File: config.mk
export PLATFORM = ihp-sg13g2
export DESIGN_NAME = bcd_timer_counter
export DESIGN_NICKNAME = d
export VERILOG_FILES = /design/src/rtl/bcd_timer_counter.sv
export SDC_FILE = /design/constraint.sdc
export NUM_CORES = 1
export LEC_CHECK = 0
export ABC_CLOCK_PERIOD_IN_PS = 1700
export BUFFER_PORTS_ARGS = -buffer_cell sg13g2_buf_2
export CAP_MARGIN = 5
export CELL_PAD_IN_SITES_DETAIL_PLACEMENT = 0
export CELL_PAD_IN_SITES_GLOBAL_PLACEMENT = 1
export CORE_MARGIN = 22
export CORE_UTILIZATION = 41
export CTS_CLUSTER_SIZE = 6
export DETAILED_ROUTE_END_ITERATION = 12
export GPL_TIMING_DRIVEN = 0
export PLACE_DENSITY = 0.85
export SKIP_CTS_REPAIR_TIMING = 1
export SLEW_MARGIN = 10
export SYNTH_ARGS = -nofsm -noshare
export SYNTH_HDL_FRONTEND = slang
export SYNTH_SLANG_ARGS = --single-unit
File: constraint.sdc
create_clock -name clk -period 1.7 [get_ports clk]
set_clock_uncertainty 0.1 [all_clocks]
set_input_delay 0.34 -clock clk [delete_from_list [all_inputs] [get_ports clk]]
set_output_delay 0.34 -clock clk [all_outputs]
set_load 0.005 [all_outputs]
File: src/rtl/bcd_timer_counter.sv
// Multi-digit BCD up/down counter with parallel load, wrap/hold boundary mode
// and registered terminal-count / load-error pulses for cascading timer stages.
module bcd_timer_counter #(
  parameter int unsigned DIGITS    = 2,
  parameter int unsigned MAX_VALUE = 99
) (
  input  logic                  clk,
  input  logic                  reset,
  input  logic                  en,
  input  logic                  up_dn,
  input  logic                  wrap_en,
  input  logic                  load,
  input  logic [4*DIGITS-1:0]   load_val,
  output logic [4*DIGITS-1:0]   count,
  output logic                  tc,
  output logic                  load_err
);

  localparam int unsigned W = 4 * DIGITS;

  // Decimal-to-BCD conversion, evaluated only at elaboration for the terminal value.
  function automatic logic [W-1:0] to_bcd(input int unsigned value);
    logic [W-1:0] res;
    int unsigned  rem;
    res = {W{1'b0}};
    rem = value;
    for (int i = 0; i < int'(DIGITS); i++) begin
      res[4*i +: 4] = 4'(rem % 32'd10);
      rem           = rem / 32'd10;
    end
    return res;
  endfunction

  // True when every nibble holds a decimal digit.
  function automatic logic all_digits_valid(input logic [W-1:0] value);
    logic ok;
    ok = 1'b1;
    for (int i = 0; i < int'(DIGITS); i++) begin
      if (value[4*i +: 4] > 4'd9) begin
        ok = 1'b0;
      end else begin
        ok = ok;
      end
    end
    return ok;
  endfunction

  // BCD increment with ripple carry; the caller guarantees value < MAX_BCD.
  function automatic logic [W-1:0] bcd_inc(input logic [W-1:0] value);
    logic [W-1:0] res;
    logic [3:0]   dig;
    logic         carry;
    res   = value;
    carry = 1'b1;
    for (int i = 0; i < int'(DIGITS); i++) begin
      dig = value[4*i +: 4];
      if (carry) begin
        if (dig >= 4'd9) begin
          dig = 4'd0;
        end else begin
          dig   = dig + 4'd1;
          carry = 1'b0;
        end
      end else begin
        dig = dig;
      end
      res[4*i +: 4] = dig;
    end
    return res;
  endfunction

  // BCD decrement with ripple borrow; the caller guarantees value > 0.
  function automatic logic [W-1:0] bcd_dec(input logic [W-1:0] value);
    logic [W-1:0] res;
    logic [3:0]   dig;
    logic         borrow;
    res    = value;
    borrow = 1'b1;
    for (int i = 0; i < int'(DIGITS); i++) begin
      dig = value[4*i +: 4];
      if (borrow) begin
        if (dig == 4'd0) begin
          dig = 4'd9;
        end else begin
          dig    = dig - 4'd1;
          borrow = 1'b0;
        end
      end else begin
        dig = dig;
      end
      res[4*i +: 4] = dig;
    end
    return res;
  endfunction

  localparam logic [W-1:0] MAX_BCD  = to_bcd(MAX_VALUE);
  localparam logic [W-1:0] ZERO_BCD = {W{1'b0}};

  logic [W-1:0] count_r;
  logic         tc_r;
  logic         load_err_r;

  logic [W-1:0] count_nxt_s;
  logic         tc_nxt_s;
  logic         load_err_nxt_s;
  logic         load_ok_s;
  logic         at_max_s;
  logic         at_zero_s;

  // Valid BCD vectors order the same as their binary encodings, so a plain compare suffices.
  assign load_ok_s = all_digits_valid(load_val) && (load_val <= MAX_BCD);
  assign at_max_s  = (count_r >= MAX_BCD);
  assign at_zero_s = (count_r == ZERO_BCD);

  // Next-state selection: load has priority over a counting step, otherwise hold.
  always_comb begin
    count_nxt_s    = count_r;
    tc_nxt_s       = 1'b0;
    load_err_nxt_s = 1'b0;
    if (load) begin
      if (load_ok_s) begin
        count_nxt_s = load_val;
      end else begin
        count_nxt_s    = MAX_BCD;
        load_err_nxt_s = 1'b1;
      end
    end else if (en) begin
      case (up_dn)
        1'b1: begin
          if (at_max_s) begin
            tc_nxt_s    = 1'b1;
            count_nxt_s = wrap_en ? ZERO_BCD : MAX_BCD;
          end else begin
            count_nxt_s = bcd_inc(count_r);
          end
        end
        1'b0: begin
          if (at_zero_s) begin
            tc_nxt_s    = 1'b1;
            count_nxt_s = wrap_en ? MAX_BCD : ZERO_BCD;
          end else begin
            count_nxt_s = bcd_dec(count_r);
          end
        end
        default: begin
          count_nxt_s = count_r;
        end
      endcase
    end else begin
      count_nxt_s = count_r;
    end
  end

  // Output registers; reset clears everything immediately.
  always_ff @(posedge clk or negedge reset) begin
    if (!reset) begin
      count_r    <= ZERO_BCD;
      tc_r       <= 1'b0;
      load_err_r <= 1'b0;
    end else begin
      count_r    <= count_nxt_s;
      tc_r       <= tc_nxt_s;
      load_err_r <= load_err_nxt_s;
    end
  end

  assign count    = count_r;
  assign tc       = tc_r;
  assign load_err = load_err_r;

endmodule

==> Word level (Yosys, flattened, before mapping) <==
Cells that the tools add are included.
{ "word_totals": {"reg_bits": 10, "input_bits": 14, "word_cells": 56} }
{ "classes": {"addsub": 4, "n_lt_le_gt_ge": 6, "eq_ne": 2, "mux": 33, "n_bitwise": 1, "n_reduce_logical": 6} }
{ "op_table": {"columns": ["cell", "count"], "rows": [
  ["$mux W8", 7],
  ["$mux W4", 6],
  ["$mux W1", 18],
  ["$pmux W8 S2", 1],
  ["$add A4 B1 Y4 const B", 2],
  ["$ge A4 B4 Y1 const B", 2],
  ["$ge A8 B8 Y1 const B", 1],
  ["$gt A4 B4 Y1 const B", 2],
  ["$le A8 B8 Y1 const B", 1],
  ["$logic_not A4 Y1", 2],
  ["$logic_not A8 Y1", 1],
  ["$sub A4 B1 Y4 const B", 2],
  ["$ne A4 B1 Y1 const B", 1],
  ["$ne A4 B4 Y1 const B", 1],
  ["$reduce_and A3 Y1", 1],
  ["$pmux W1 S2", 1],
  ["$reduce_bool A2 Y1", 1],
  ["$logic_and A1 B1 Y1", 1],
  ["$not A1 Y1", 1]
]} }

==> Longest topological paths before layout <==
Gate-level depths: netlist of the first run.
{ "logic_depth": {"depth_word": 11, "ltp_mapped": 6} }

==> Worst setup path before layout of the first run <==
OpenSTA, ideal clock, no wires.
{ "synth_path": {"path_kind": "flip-flop to flip-flop", "from": "reg count_r[0], in the netlist count[0]", "to": "reg count_r[7], in the netlist count[7]", "setup_ns": 0.118, "arrival_time_ns": 0.991, "slack_ns": 0.492, "path_stages_with_launch": 6, "n_path_buf": 1, "synth_period_minus_slack_ns": 1.208, "path_cell_list": "dfrbpq_1 -> buf_8 -> or4_1 -> a221oi_1 -> nor2_2 -> mux2_1"} }
{ "synth_via": {"elab_chain_len": 8} }
{ "synth_rtl": {"columns": ["item", "line", "text"], "rows": [
  ["start, declared", "99", "logic [W-1:0] count_r;"],
  ["start signal, assigned", "161", "count_r <= count_nxt_s;"],
  ["$ge A4 B4 Y1 or $logic_not A4 Y1 (tied branches)", "58, 82", null],
  ["$mux W1 (on tied branches)", "58, 82", null],
  ["$mux W1 (on tied branches)", "130, 138", null],
  ["$mux W1", "128", "case (up_dn)"],
  ["$mux W1", "127", "end else if (en) begin"],
  ["$mux W1", "120", "if (load) begin"],
  ["$ne A4 B1 Y1 (no line) or $ne A4 B4 Y1 (tied branches)", null, null],
  ["$reduce_and A3 Y1 (no line)", null, null]
]} }
Several ways; a longest one is shown, not always the timed one. The select of a mux whose other input is x is not followed.
A chain may end at the register's enable or synchronous reset.

==> Worst setup path in the final report of the first run <==
{ "layout_path": {"from": "reg count_r[0], in the netlist count[0]", "to": "reg count_r[4], in the netlist count[4]"} }
The elaborated chain is that of the path after synthesis.

==> results.sh, run 1 <==
export IMPL_status="finished, final reports clean"
export IMPL_cpMostUsedCell="a221oi_1"
export IMPL_gr_total_overflow=0
export IMPL_nFillCells=246
export IMPL_worstMarginPinSlew_ns=0.331
export IMPL_postSynthCellCount=129
export IMPL_crit_path_max_incr_delay_ns=0.22
export IMPL_ant_nets=0
export IMPL_fin_crit_ns=1.49
export IMPL_dp_cells=164
export IMPL_drc=0
export IMPL_worstPathArrival_ns=1.40
export IMPL_yosys_most_used_dff="dfrbpq_1"
export IMPL_cts_max_level=1
export IMPL_tap_cells=0
export IMPL_synthesis_area_sq_um=1700
export IMPL_path_cells="buf_8 -> buf_1 -> nor3_1 -> nand2b_1 -> a221oi_1 -> buf_2 -> and2_1 -> a221oi_1"
export IMPL_path_class="reg -> reg"
export IMPL_crit_required_ns=1.61
export IMPL_fin_cells=168
export IMPL_detail_route_vias_per_cell=6.45
export IMPL_wl_metal3_mm=1.99
export IMPL_critPathLaunchType="flop"
export IMPL_grt_pass1_wl_mm=6.44
export IMPL_final_seq_area_sq_um=490
export IMPL_cp_end_kind="flop"
export IMPL_cp_startpoint="count[0]$_DFFE_PN0P_"
export IMPL_start_util_pct=44.0
export IMPL_wl_metal2_mm=1.85
export IMPL_multi_input_area_sq_um=1010
export IMPL_vias=1083
export IMPL_n_antenna_cell=0
export IMPL_tritoncts="done"
export IMPL_core_area_sq_um=3860
export IMPL_clockRootBuffer="buf_2"
export IMPL_finalCritPeriodShare_pct=87.6
export IMPL_powerDensity_nw_per_um2=349
export IMPL_rr_startpoint="count[0]$_DFFE_PN0P_"
export IMPL_numCtsBuffers=3
export IMPL_io_buffers=23
export IMPL_hold_violations=0
export IMPL_cp_max_fo=8
export IMPL_tns_ns=0
export IMPL_cap_viol_max_count=0
export IMPL_ys_seq_area_share_pct=28.8
export IMPL_synth_net_count=143
export IMPL_yosysWarnings=1
export IMPL_dp_hpwl_mm=3.29
export IMPL_antenna_found_initial=0
export IMPL_ioPinCount=24
export IMPL_slew_violations=0
export IMPL_synth_distinct_cells=28
export IMPL_finalPower_uw=710
export IMPL_totalWireLength_mm=3.93
export IMPL_rows=16
export IMPL_synth_seq_cells=10
export IMPL_crit_family="simple AND/OR/NAND/NOR gates"
export IMPL_dieArea_sq_um=11700
export IMPL_metal4_wirelength_microns=80
export IMPL_cts_num_sinks=10
export IMPL_gp_congestion=0.522
export IMPL_pre_cts_slack_ns=0.150
export IMPL_layout_nets=184
export IMPL_syn_area_per_cell_sq_um=13.2
export IMPL_gr_usage_all_layers_pct=4.73
export IMPL_grt_pass1_vias=1124
export IMPL_drtPass1Iterations=4
export IMPL_hold_class="in -> async"
export IMPL_p_leak_nw=122
export IMPL_setup_ws_ns=0.211
export IMPL_routedWlPerCell_microns=23.4
export IMPL_grt_max_degree=9
export IMPL_critPathBufInv=3
export IMPL_die_w_microns=108
export IMPL_vdd_ir_drop_worst_mv=1.25
export IMPL_drv_fanout=0
export IMPL_drt_iter0_drc=77
export IMPL_fmax_ghz=0.671
export IMPL_setup_viol=0
export IMPL_slowest_stage="nor3_1"
export IMPL_rsz0062_at_grt="false"
export IMPL_drive_gt1_share_pct=21.4
export IMPL_clockBufferDepth=2
export IMPL_insertion_delay_ns=0.16
export IMPL_syn_to_final_growth_pct=19.6
export IMPL_fp_dieH_microns=108
export IMPL_clk_pin_slew_worst_paths_ns=0.05
export IMPL_slew_headroom_pct=86.8
-- path summary, 6_finish.rpt --
check | end | slack (ns) | cells after the start
max | count[4]$_DFFE_PN0P_ | 0.21 | 8
min reg2reg | count[6]$_DFFE_PN0P_ | 0.42 | 3
min | count[3]$_DFFE_PN0P_ | 0.26 | 1
max in group asynchronous | count[6]$_DFFE_PN0P_ | 0.96 | 2
max reg2reg | count[4]$_DFFE_PN0P_ | 0.21 | 8
min in group clk | count[6]$_DFFE_PN0P_ | 0.28 | 3
-- Yosys cell counts, types with 2 or more instances --
cell type | number | area share [%]
nor4_1 | 4 | 2.6
nand2_1 | 9 | 3.8
or4_1 | 2 | 1.7
buf_2 | 2 | 1.1
buf_8 | 4 | 5.6
dfrbpq_1 | 10 | 29
a22oi_1 | 4 | 2.6
nor2b_1 | 7 | 3.7
nand4_1 | 4 | 2.6
mux2_1 | 2 | 2.1
and2_1 | 6 | 3.2
a21oi_1 | 7 | 3.7
nand2b_1 | 2 | 1.1
a21o_1 | 6 | 4.5
a221oi_1 | 7 | 6.0
nand3_1 | 5 | 2.7
nor2_1 | 7 | 3.0
nor3_1 | 10 | 5.3
o21ai_1 | 15 | 8.0
inv_1 | 8 | 2.6
-- worst reg2reg max path, delay by kind of cell, from the launching register on --
kind / cells / stage delay [ns]
buf+inv: 3 / 0.34
simple gates: 3 / 0.47
flops: 1 / 0.20
compound gates: 2 / 0.24
-- where the power goes --
part | switching (mW) | internal [mW]
Sequential | 0.0115 | 0.347
Clock | 0.0438 | 0.0350
Combinational | 0.143 | 0.129
Total | 0.198 | 0.511
-- per-stage QoR --
stage,hold slack [ns],util (%),cell area [sq um]
6_report,0.261,52.6,2030
2_1_floorplan,0.273,-,1700
5_1_grt,0.255,52.6,2030
4_1_cts,0.263,52.3,2020
3_5_place_dp,0.398,51.6,1990
3_3_place_gp,0.316,49.4,1910
-- metal layers --
layer / vias up / GRT usage (%) / share of wire, %
Metal2: 500 / 11.2 / 47
Metal3: 23 / 8.12 / 51
Metal5: - / 0 / 0
Metal1: 560 / - / -
Metal4: 0 / 0 / 2.0
-- placed cells by master (no fill, tap or decap), types with 2 or more instances in the layout --
cell type / n
inv_1: 8
mux2_1: 2
nor2_1: 7
a21oi_1: 7
nor4_1: 4
and2_1: 6
buf_2: 29
or4_1: 2
a221oi_1: 7
a21o_1: 6
nor3_1: 10
dfrbpq_1: 10
nand2_1: 9
buf_8: 4
a22oi_1: 4
buf_1: 13
o21ai_1: 15
nor2b_1: 7
nand3_1: 5
nand2b_1: 2
nand4_1: 4
-- layout make-up --
type	instances	share of cell area, %
Buffer	9	7.33
Multi-Input combinational cell	101	49.7
Timing Repair Buffer	36	15.0
Clock buffer	3	1.34
Inverter	9	2.50
Sequential cell	10	24.1
-- sequential cells by signal (all words and copies together) (netlist names) --
| register | count |
|---|---|
| tc | 1 |
| load_err | 1 |
| count | 8 |
-- cell families after synthesis --
group / after synthesis / share of synthesized area [%]
simple gates: 60 / 32.5
mux: 2 / 2.14
compound gates: 39 / 24.8
buf+inv: 18 / 11.8
flops: 10 / 28.8
No activity file was read; power rests on OpenSTA's default activity.
==> run 2, diff against run 1 <==
ABC_CLOCK_PERIOD_IN_PS = 1310   (was 1700)
CAP_MARGIN = unset   (was 5)
CORE_UTILIZATION = 37   (was 41)
PLACE_DENSITY = 0.81   (was 0.85)
clock period = 1.31 ns   (was 1.7 ns; I/O delays follow)
==> results.sh, run 2 (synthesized netlist as in run 1, its figures left out) <==
export IMPL_setup_ws_ns=-0.0159
export IMPL_dp_hpwl_mm=3.38
export IMPL_p_clk_share_pct=10.7
export IMPL_critPathLaunchType="flop"
export IMPL_nFillCells=261
export IMPL_slew_violations=0
export IMPL_metal4_wirelength_microns=217
export IMPL_worstMarginPinSlew_ns=0.244
export IMPL_antenna_found_initial=0
export IMPL_drtPass1Iterations=4
export IMPL_start_util_pct=39.3
export IMPL_tritoncts="done"
export IMPL_p_comb_share_pct=41.9
export IMPL_routedWlPerCell_microns=24.4
export IMPL_wl_metal2_mm=2.15
export IMPL_p_seq_share_pct=47.4
export IMPL_rows=17
export IMPL_numCtsBuffers=3
export IMPL_largest_register_ffs=8
export IMPL_drive_gt1_share_pct=29.8
export IMPL_tap_cells=0
export IMPL_cp_startpoint="count[6]$_DFFE_PN0P_"
export IMPL_ant_nets=0
export IMPL_cap_viol_max_count=0
export IMPL_powerDensity_nw_per_um2=447
export IMPL_finalCritPeriodShare_pct=101
export IMPL_io_buffers=23
export IMPL_drt_iter0_drc=133
export IMPL_vdd_ir_drop_worst_mv=1.99
export IMPL_gr_total_overflow=0
export IMPL_n_antenna_cell=0
export IMPL_finalPower_mw=1.01
export IMPL_cts_max_level=1
export IMPL_path_class="reg -> reg"
export IMPL_cp_end_kind="flop"
export IMPL_grt_pass1_vias=1122
export IMPL_gr_usage_all_layers_pct=4.72
export IMPL_wl_metal3_mm=2.04
export IMPL_rr_startpoint="count[6]$_DFFE_PN0P_"
export IMPL_slew_headroom_pct=90.3
export IMPL_detail_route_vias_per_cell=6.40
export IMPL_clk_pin_slew_worst_paths_ns=0.06
export IMPL_rsz0062_at_grt="true"
export IMPL_hold_class="in -> reg"
export IMPL_hold_violations=0
export IMPL_die_w_microns=112
export IMPL_drv_fanout=0
export IMPL_power_switching_uw=287
export IMPL_cts_num_sinks=10
export IMPL_syn_to_final_growth_pct=32.3
export IMPL_setup_viol=3
export IMPL_hp_start="load_val[6]"
export IMPL_grt_pass1_wl_mm=6.68
export IMPL_fp_dieH_microns=112
export IMPL_fin_util_pct=52.0
export IMPL_cp_max_fo=5
export IMPL_worstPathArrival_ns=1.24
export IMPL_grt_max_degree=9
export IMPL_drc=0
export IMPL_ioPinCount=24
export IMPL_clockRootBuffer="buf_2"
export IMPL_layout_nets=197
export IMPL_switching_share_pct=28.5
export IMPL_core_area_sq_um=4320
export IMPL_vias=1159
export IMPL_fin_crit_ns=1.33
export IMPL_clockBufferDepth=2
export IMPL_totalWireLength_mm=4.41
export IMPL_layout_common_cells="buf_2, buf_1, o21ai_1, inv_1, nand2_1"
export IMPL_status="complete, but fails checks"
export IMPL_gp_congestion=0.502
export IMPL_p_leak_nw=142
export IMPL_dieArea_sq_um=12500
export IMPL_fmax_ghz=0.754
export IMPL_insertion_delay_ns=0.16
export IMPL_intPower_uw=718
export IMPL_violations="negative setup slack"
export IMPL_crit_required_ns=1.22
export IMPL_final_common_cell="buf_2"
-- run 2: changes by cell type in the layout (fill, tap and decap cells not counted), sizes merged --
cell | before | now
buf | 47 | 60
-- run 2: through the flow --
step | hold WS (ns) | cells | setup slack (ns) | setup TNS, ns | instance area, sq um
2_1_floorplan | 0.259 | 129 | 0.102 | 0 | 1700
3_3_place_gp | 0.310 | 152 | -0.106 | -0.406 | 1910
3_5_place_dp | 0.304 | 164 | -0.279 | -1.24 | 1990
4_1_cts | 0.177 | 167 | -0.292 | -1.33 | 2020
5_1_grt | 0.179 | 181 | -0.0989 | -0.424 | 2250
6_report | 0.182 | 181 | -0.0159 | -0.0268 | 2250
-- run 2: routing by layer --
metal   part of all wire (%)  track usage, %
Metal2                    49            11.7
Metal3                    46            7.67
Metal4                   4.9               0
Metal5                     0               0
-- run 2: final cells by class --
cell class              count  area (sq um)  area share (%)
inverters                   9          50.8            2.26
plain buffers               7           116            5.17
clock buffers               3          27.2            1.21
flip-flops and latches     10           501            22.3
repair buffers             51           490            21.8
multi-input cells         101          1060            47.3
-- run 2: final timing paths --
check                      cells past startpoint  slack (ns)              endpoint
max                                            7       -0.02  count[4]$_DFFE_PN0P_
min                                            3        0.18  count[6]$_DFFE_PN0P_
max reg2reg                                    7       -0.02  count[4]$_DFFE_PN0P_
min reg2reg                                    2        0.32  count[7]$_DFFE_PN0P_
max in group asynchronous                      2        0.61  count[0]$_DFFE_PN0P_
min in group asynchronous                      1        0.19  count[3]$_DFFE_PN0P_
-- run 2: worst max-delay path, stage by stage, from the launching register on --
cell and delay (ns):
dfrbpq_2 0.21, buf_8 0.08, o21ai_1 0.21, and2_1 0.14, a221oi_1 0.07, buf_2 0.12
and2_1 0.08, a221oi_1 0.15
-- run 2: power by group through the flow --
stage          logic (mW)  clock network [mW]  registers (mW)
3_5_place_dp        0.348                   0           0.472
3_3_place_gp        0.323                   0           0.474
4_1_cts             0.349               0.109           0.466
6_report            0.421               0.108           0.477
2_1_floorplan       0.227                   0           0.475
5_1_grt             0.458               0.122           0.479
==> run 3, diff against run 2 <==
ABC_AREA = 1   (was unset)
CORE_MARGIN = unset   (was 22)
CORE_UTILIZATION = 35   (was 37)
SKIP_LAST_GASP = 1   (was unset)
==> results.sh, run 3 <==
export IMPL_wl_metal2_mm=1.73
export IMPL_cts_num_sinks=10
export IMPL_ys_seq_area_share_pct=31.7
export IMPL_slew_violations=0
export IMPL_clockRootBuffer="buf_2"
export IMPL_fin_cells=175
export IMPL_finalCritPeriodShare_pct=95.0
export IMPL_cpMostUsedCell="nand2_2"
export IMPL_fp_dieH_microns=101
export IMPL_rr_startpoint="count[1]$_DFFE_PN0P_"
export IMPL_powerDensity_nw_per_um2=526
export IMPL_r2r_cells=10
export IMPL_synth_distinct_cells=16
export IMPL_vias=935
export IMPL_cp_end_kind="flop"
export IMPL_synthesis_area_sq_um=1550
export IMPL_largest_register_ffs=8
export IMPL_slowest_stage="dfrbpq_2"
export IMPL_synth_top_area_share_pct=31.7
export IMPL_layout_nets=191
export IMPL_synth_net_count=153
export IMPL_grt_max_degree=9
export IMPL_pre_cts_slack_ns=-0.0248
export IMPL_cts_max_level=1
export IMPL_syn_to_final_growth_pct=21.6
export IMPL_drt_iter0_drc=101
export IMPL_postSynthCellCount=139
export IMPL_cap_viol_max_count=0
export IMPL_detail_route_vias_per_cell=5.34
export IMPL_die_w_microns=101
export IMPL_final_common_cell="nand2_1"
export IMPL_yosysWarnings=1
export IMPL_rsz0062_at_grt="true"
export IMPL_metal4_wirelength_microns=85
export IMPL_drv_fanout=0
export IMPL_fmax_ghz=0.804
export IMPL_crit_required_ns=1.26
export IMPL_ant_nets=0
export IMPL_r2r_end="count[2]$_DFFE_PN0P_"
export IMPL_synth_seq_cells=10
export IMPL_wl_metal3_mm=1.44
export IMPL_rows=17
export IMPL_clockBufferDepth=2
export IMPL_totalWireLength_mm=3.26
export IMPL_syn_area_per_cell_sq_um=11.1
export IMPL_cp_max_fo=4
export IMPL_vdd_ir_drop_worst_mv=5.22
export IMPL_drive_gt1_share_pct=30.3
export IMPL_grt_pass1_wl_mm=5.44
export IMPL_gr_total_overflow=0
export IMPL_dieArea_sq_um=10300
export IMPL_fin_crit_ns=1.24
export IMPL_core_area_sq_um=4230
export IMPL_start_util_pct=36.6
export IMPL_nFillCells=304
export IMPL_dp_cells=163
export IMPL_top_layer="Metal4"
export IMPL_status="finished, final reports clean"
export IMPL_ioPinCount=24
export IMPL_yosys_most_used_dff="dfrbpq_1"
export IMPL_io_buffers=22
export IMPL_antenna_found_initial=0
export IMPL_hold_violations=0
export IMPL_drc=0
export IMPL_layout_common_cells="nand2_1, buf_2, inv_1, o21ai_1, nor2_1"
export IMPL_crit_family="simple AND/OR/NAND/NOR gates"
export IMPL_worstPathArrival_ns=1.19
export IMPL_dp_hpwl_mm=2.69
export IMPL_critPathLaunchType="flop"
export IMPL_yosys_top_cells_count="nand2_1, inv_1, nor2_1"
export IMPL_reg2reg_setup_slack_ns=0.07
export IMPL_setup_ws_ns=0.0661
export IMPL_gp_congestion=0.512
export IMPL_clk_pin_slew_worst_paths_ns=0.07
export IMPL_gr_usage_all_layers_pct=4.56
export IMPL_path_class="reg -> reg"
export IMPL_setup_viol=0
export IMPL_tritoncts="done"
export IMPL_p_leak_nw=149
export IMPL_critPathBufInv=1
export IMPL_path_cells="nor2_2 -> nand2_2 -> nand2_2 -> nand2_2 -> nand2_2 -> nand3_1 -> buf_2 -> o21ai_1 -> nand2_1 -> a21oi_1"
export IMPL_n_antenna_cell=0
export IMPL_numCtsBuffers=3
export IMPL_synth_area_top_cells="dfrbpq_1, nand2_1, o21ai_1"
export IMPL_insertion_delay_ns=0.17
export IMPL_routedWlPerCell_microns=18.6
export IMPL_post_synth_top_area_cell="dfrbpq_1"
export IMPL_synth_most_common_cell="nand2_1"
export IMPL_drtPass1Iterations=4
export IMPL_worstMarginPinSlew_ns=0.281
export IMPL_grt_pass1_vias=954
export IMPL_tap_cells=0
export IMPL_crit_path_max_incr_delay_ns=0.21
export IMPL_hold_class="in -> async"
export IMPL_slew_headroom_pct=88.8
==> run 3: cell types whose count changed after synthesis, sizes merged, moves of 7 or more <==
cell and delta:
a221oi -7, nand2 +31, nor3 -9, buf -7, inv +13, nor2 +12
==> run 3: worst max path at each step <==
stage | start | to | slack [ns] | cells past startpoint
after floorplan | count[4]$_DFFE_PN0P_ | count[7]$_DFFE_PN0P_ | 0.19 | 12
after global placement | count[4]$_DFFE_PN0P_ | count[7]$_DFFE_PN0P_ | 0.03 | 11
after detailed placement | load | count[5]$_DFFE_PN0P_ | -0.02 | 8
after CTS | count[0]$_DFFE_PN0P_ | count[7]$_DFFE_PN0P_ | -0.01 | 12
after global routing | count[1]$_DFFE_PN0P_ | count[2]$_DFFE_PN0P_ | -0.06 | 10
final | count[1]$_DFFE_PN0P_ | count[2]$_DFFE_PN0P_ | 0.07 | 10
==> run 3: cell families (layout without fill, tap and decap cells) <==
group	count (synthesis)	after routing	share of synthesized area [%]
AO/OA/AOI/OAI	25	25	14.7
XOR/XNOR	3	3	2.82
buffers and inverters	23	59	9.27
flip-flops	10	10	31.7
AND/OR/NAND/NOR	78	78	41.5
==> run 3: through the flow <==
step / instance area (sq um) / total power, mW / hold WS (ns) / utilization (%) / setup TNS (ns)
5_1_grt: 1880 / 1.05 / 0.171 / 44.5 / -0.164
3_3_place_gp: 1750 / 0.838 / 0.217 / 41.3 / 0
4_1_cts: 1790 / 0.956 / 0.169 / 42.3 / -0.0244
3_5_place_dp: 1760 / 0.843 / 0.221 / 41.6 / -0.0458
2_1_floorplan: 1550 / 0.735 / 0.205 / - / 0
6_report: 1880 / 0.989 / 0.177 / 44.5 / 0
==> run 3: metal layers <==
layer	vias up	GRT usage, %
Metal4	0	0
Metal5	-	0
Metal3	17	6.71
Metal2	404	12.3
Metal1	514	-
==> run 3: layout make-up <==
class	count	area [sq um]	share of cell area (%)
repair buffers	33	281	15.0
clock buffers	3	27.2	1.45
flip-flops and latches	10	501	26.6
plain buffers	1	7.26	0.386
multi-input cells	106	927	49.3
inverters	22	136	7.24
==> run 3: power breakdown <==
group          internal (mW)  switching (mW)
clock                 0.0458          0.0682
sequential             0.479          0.0369
combinational          0.156           0.204
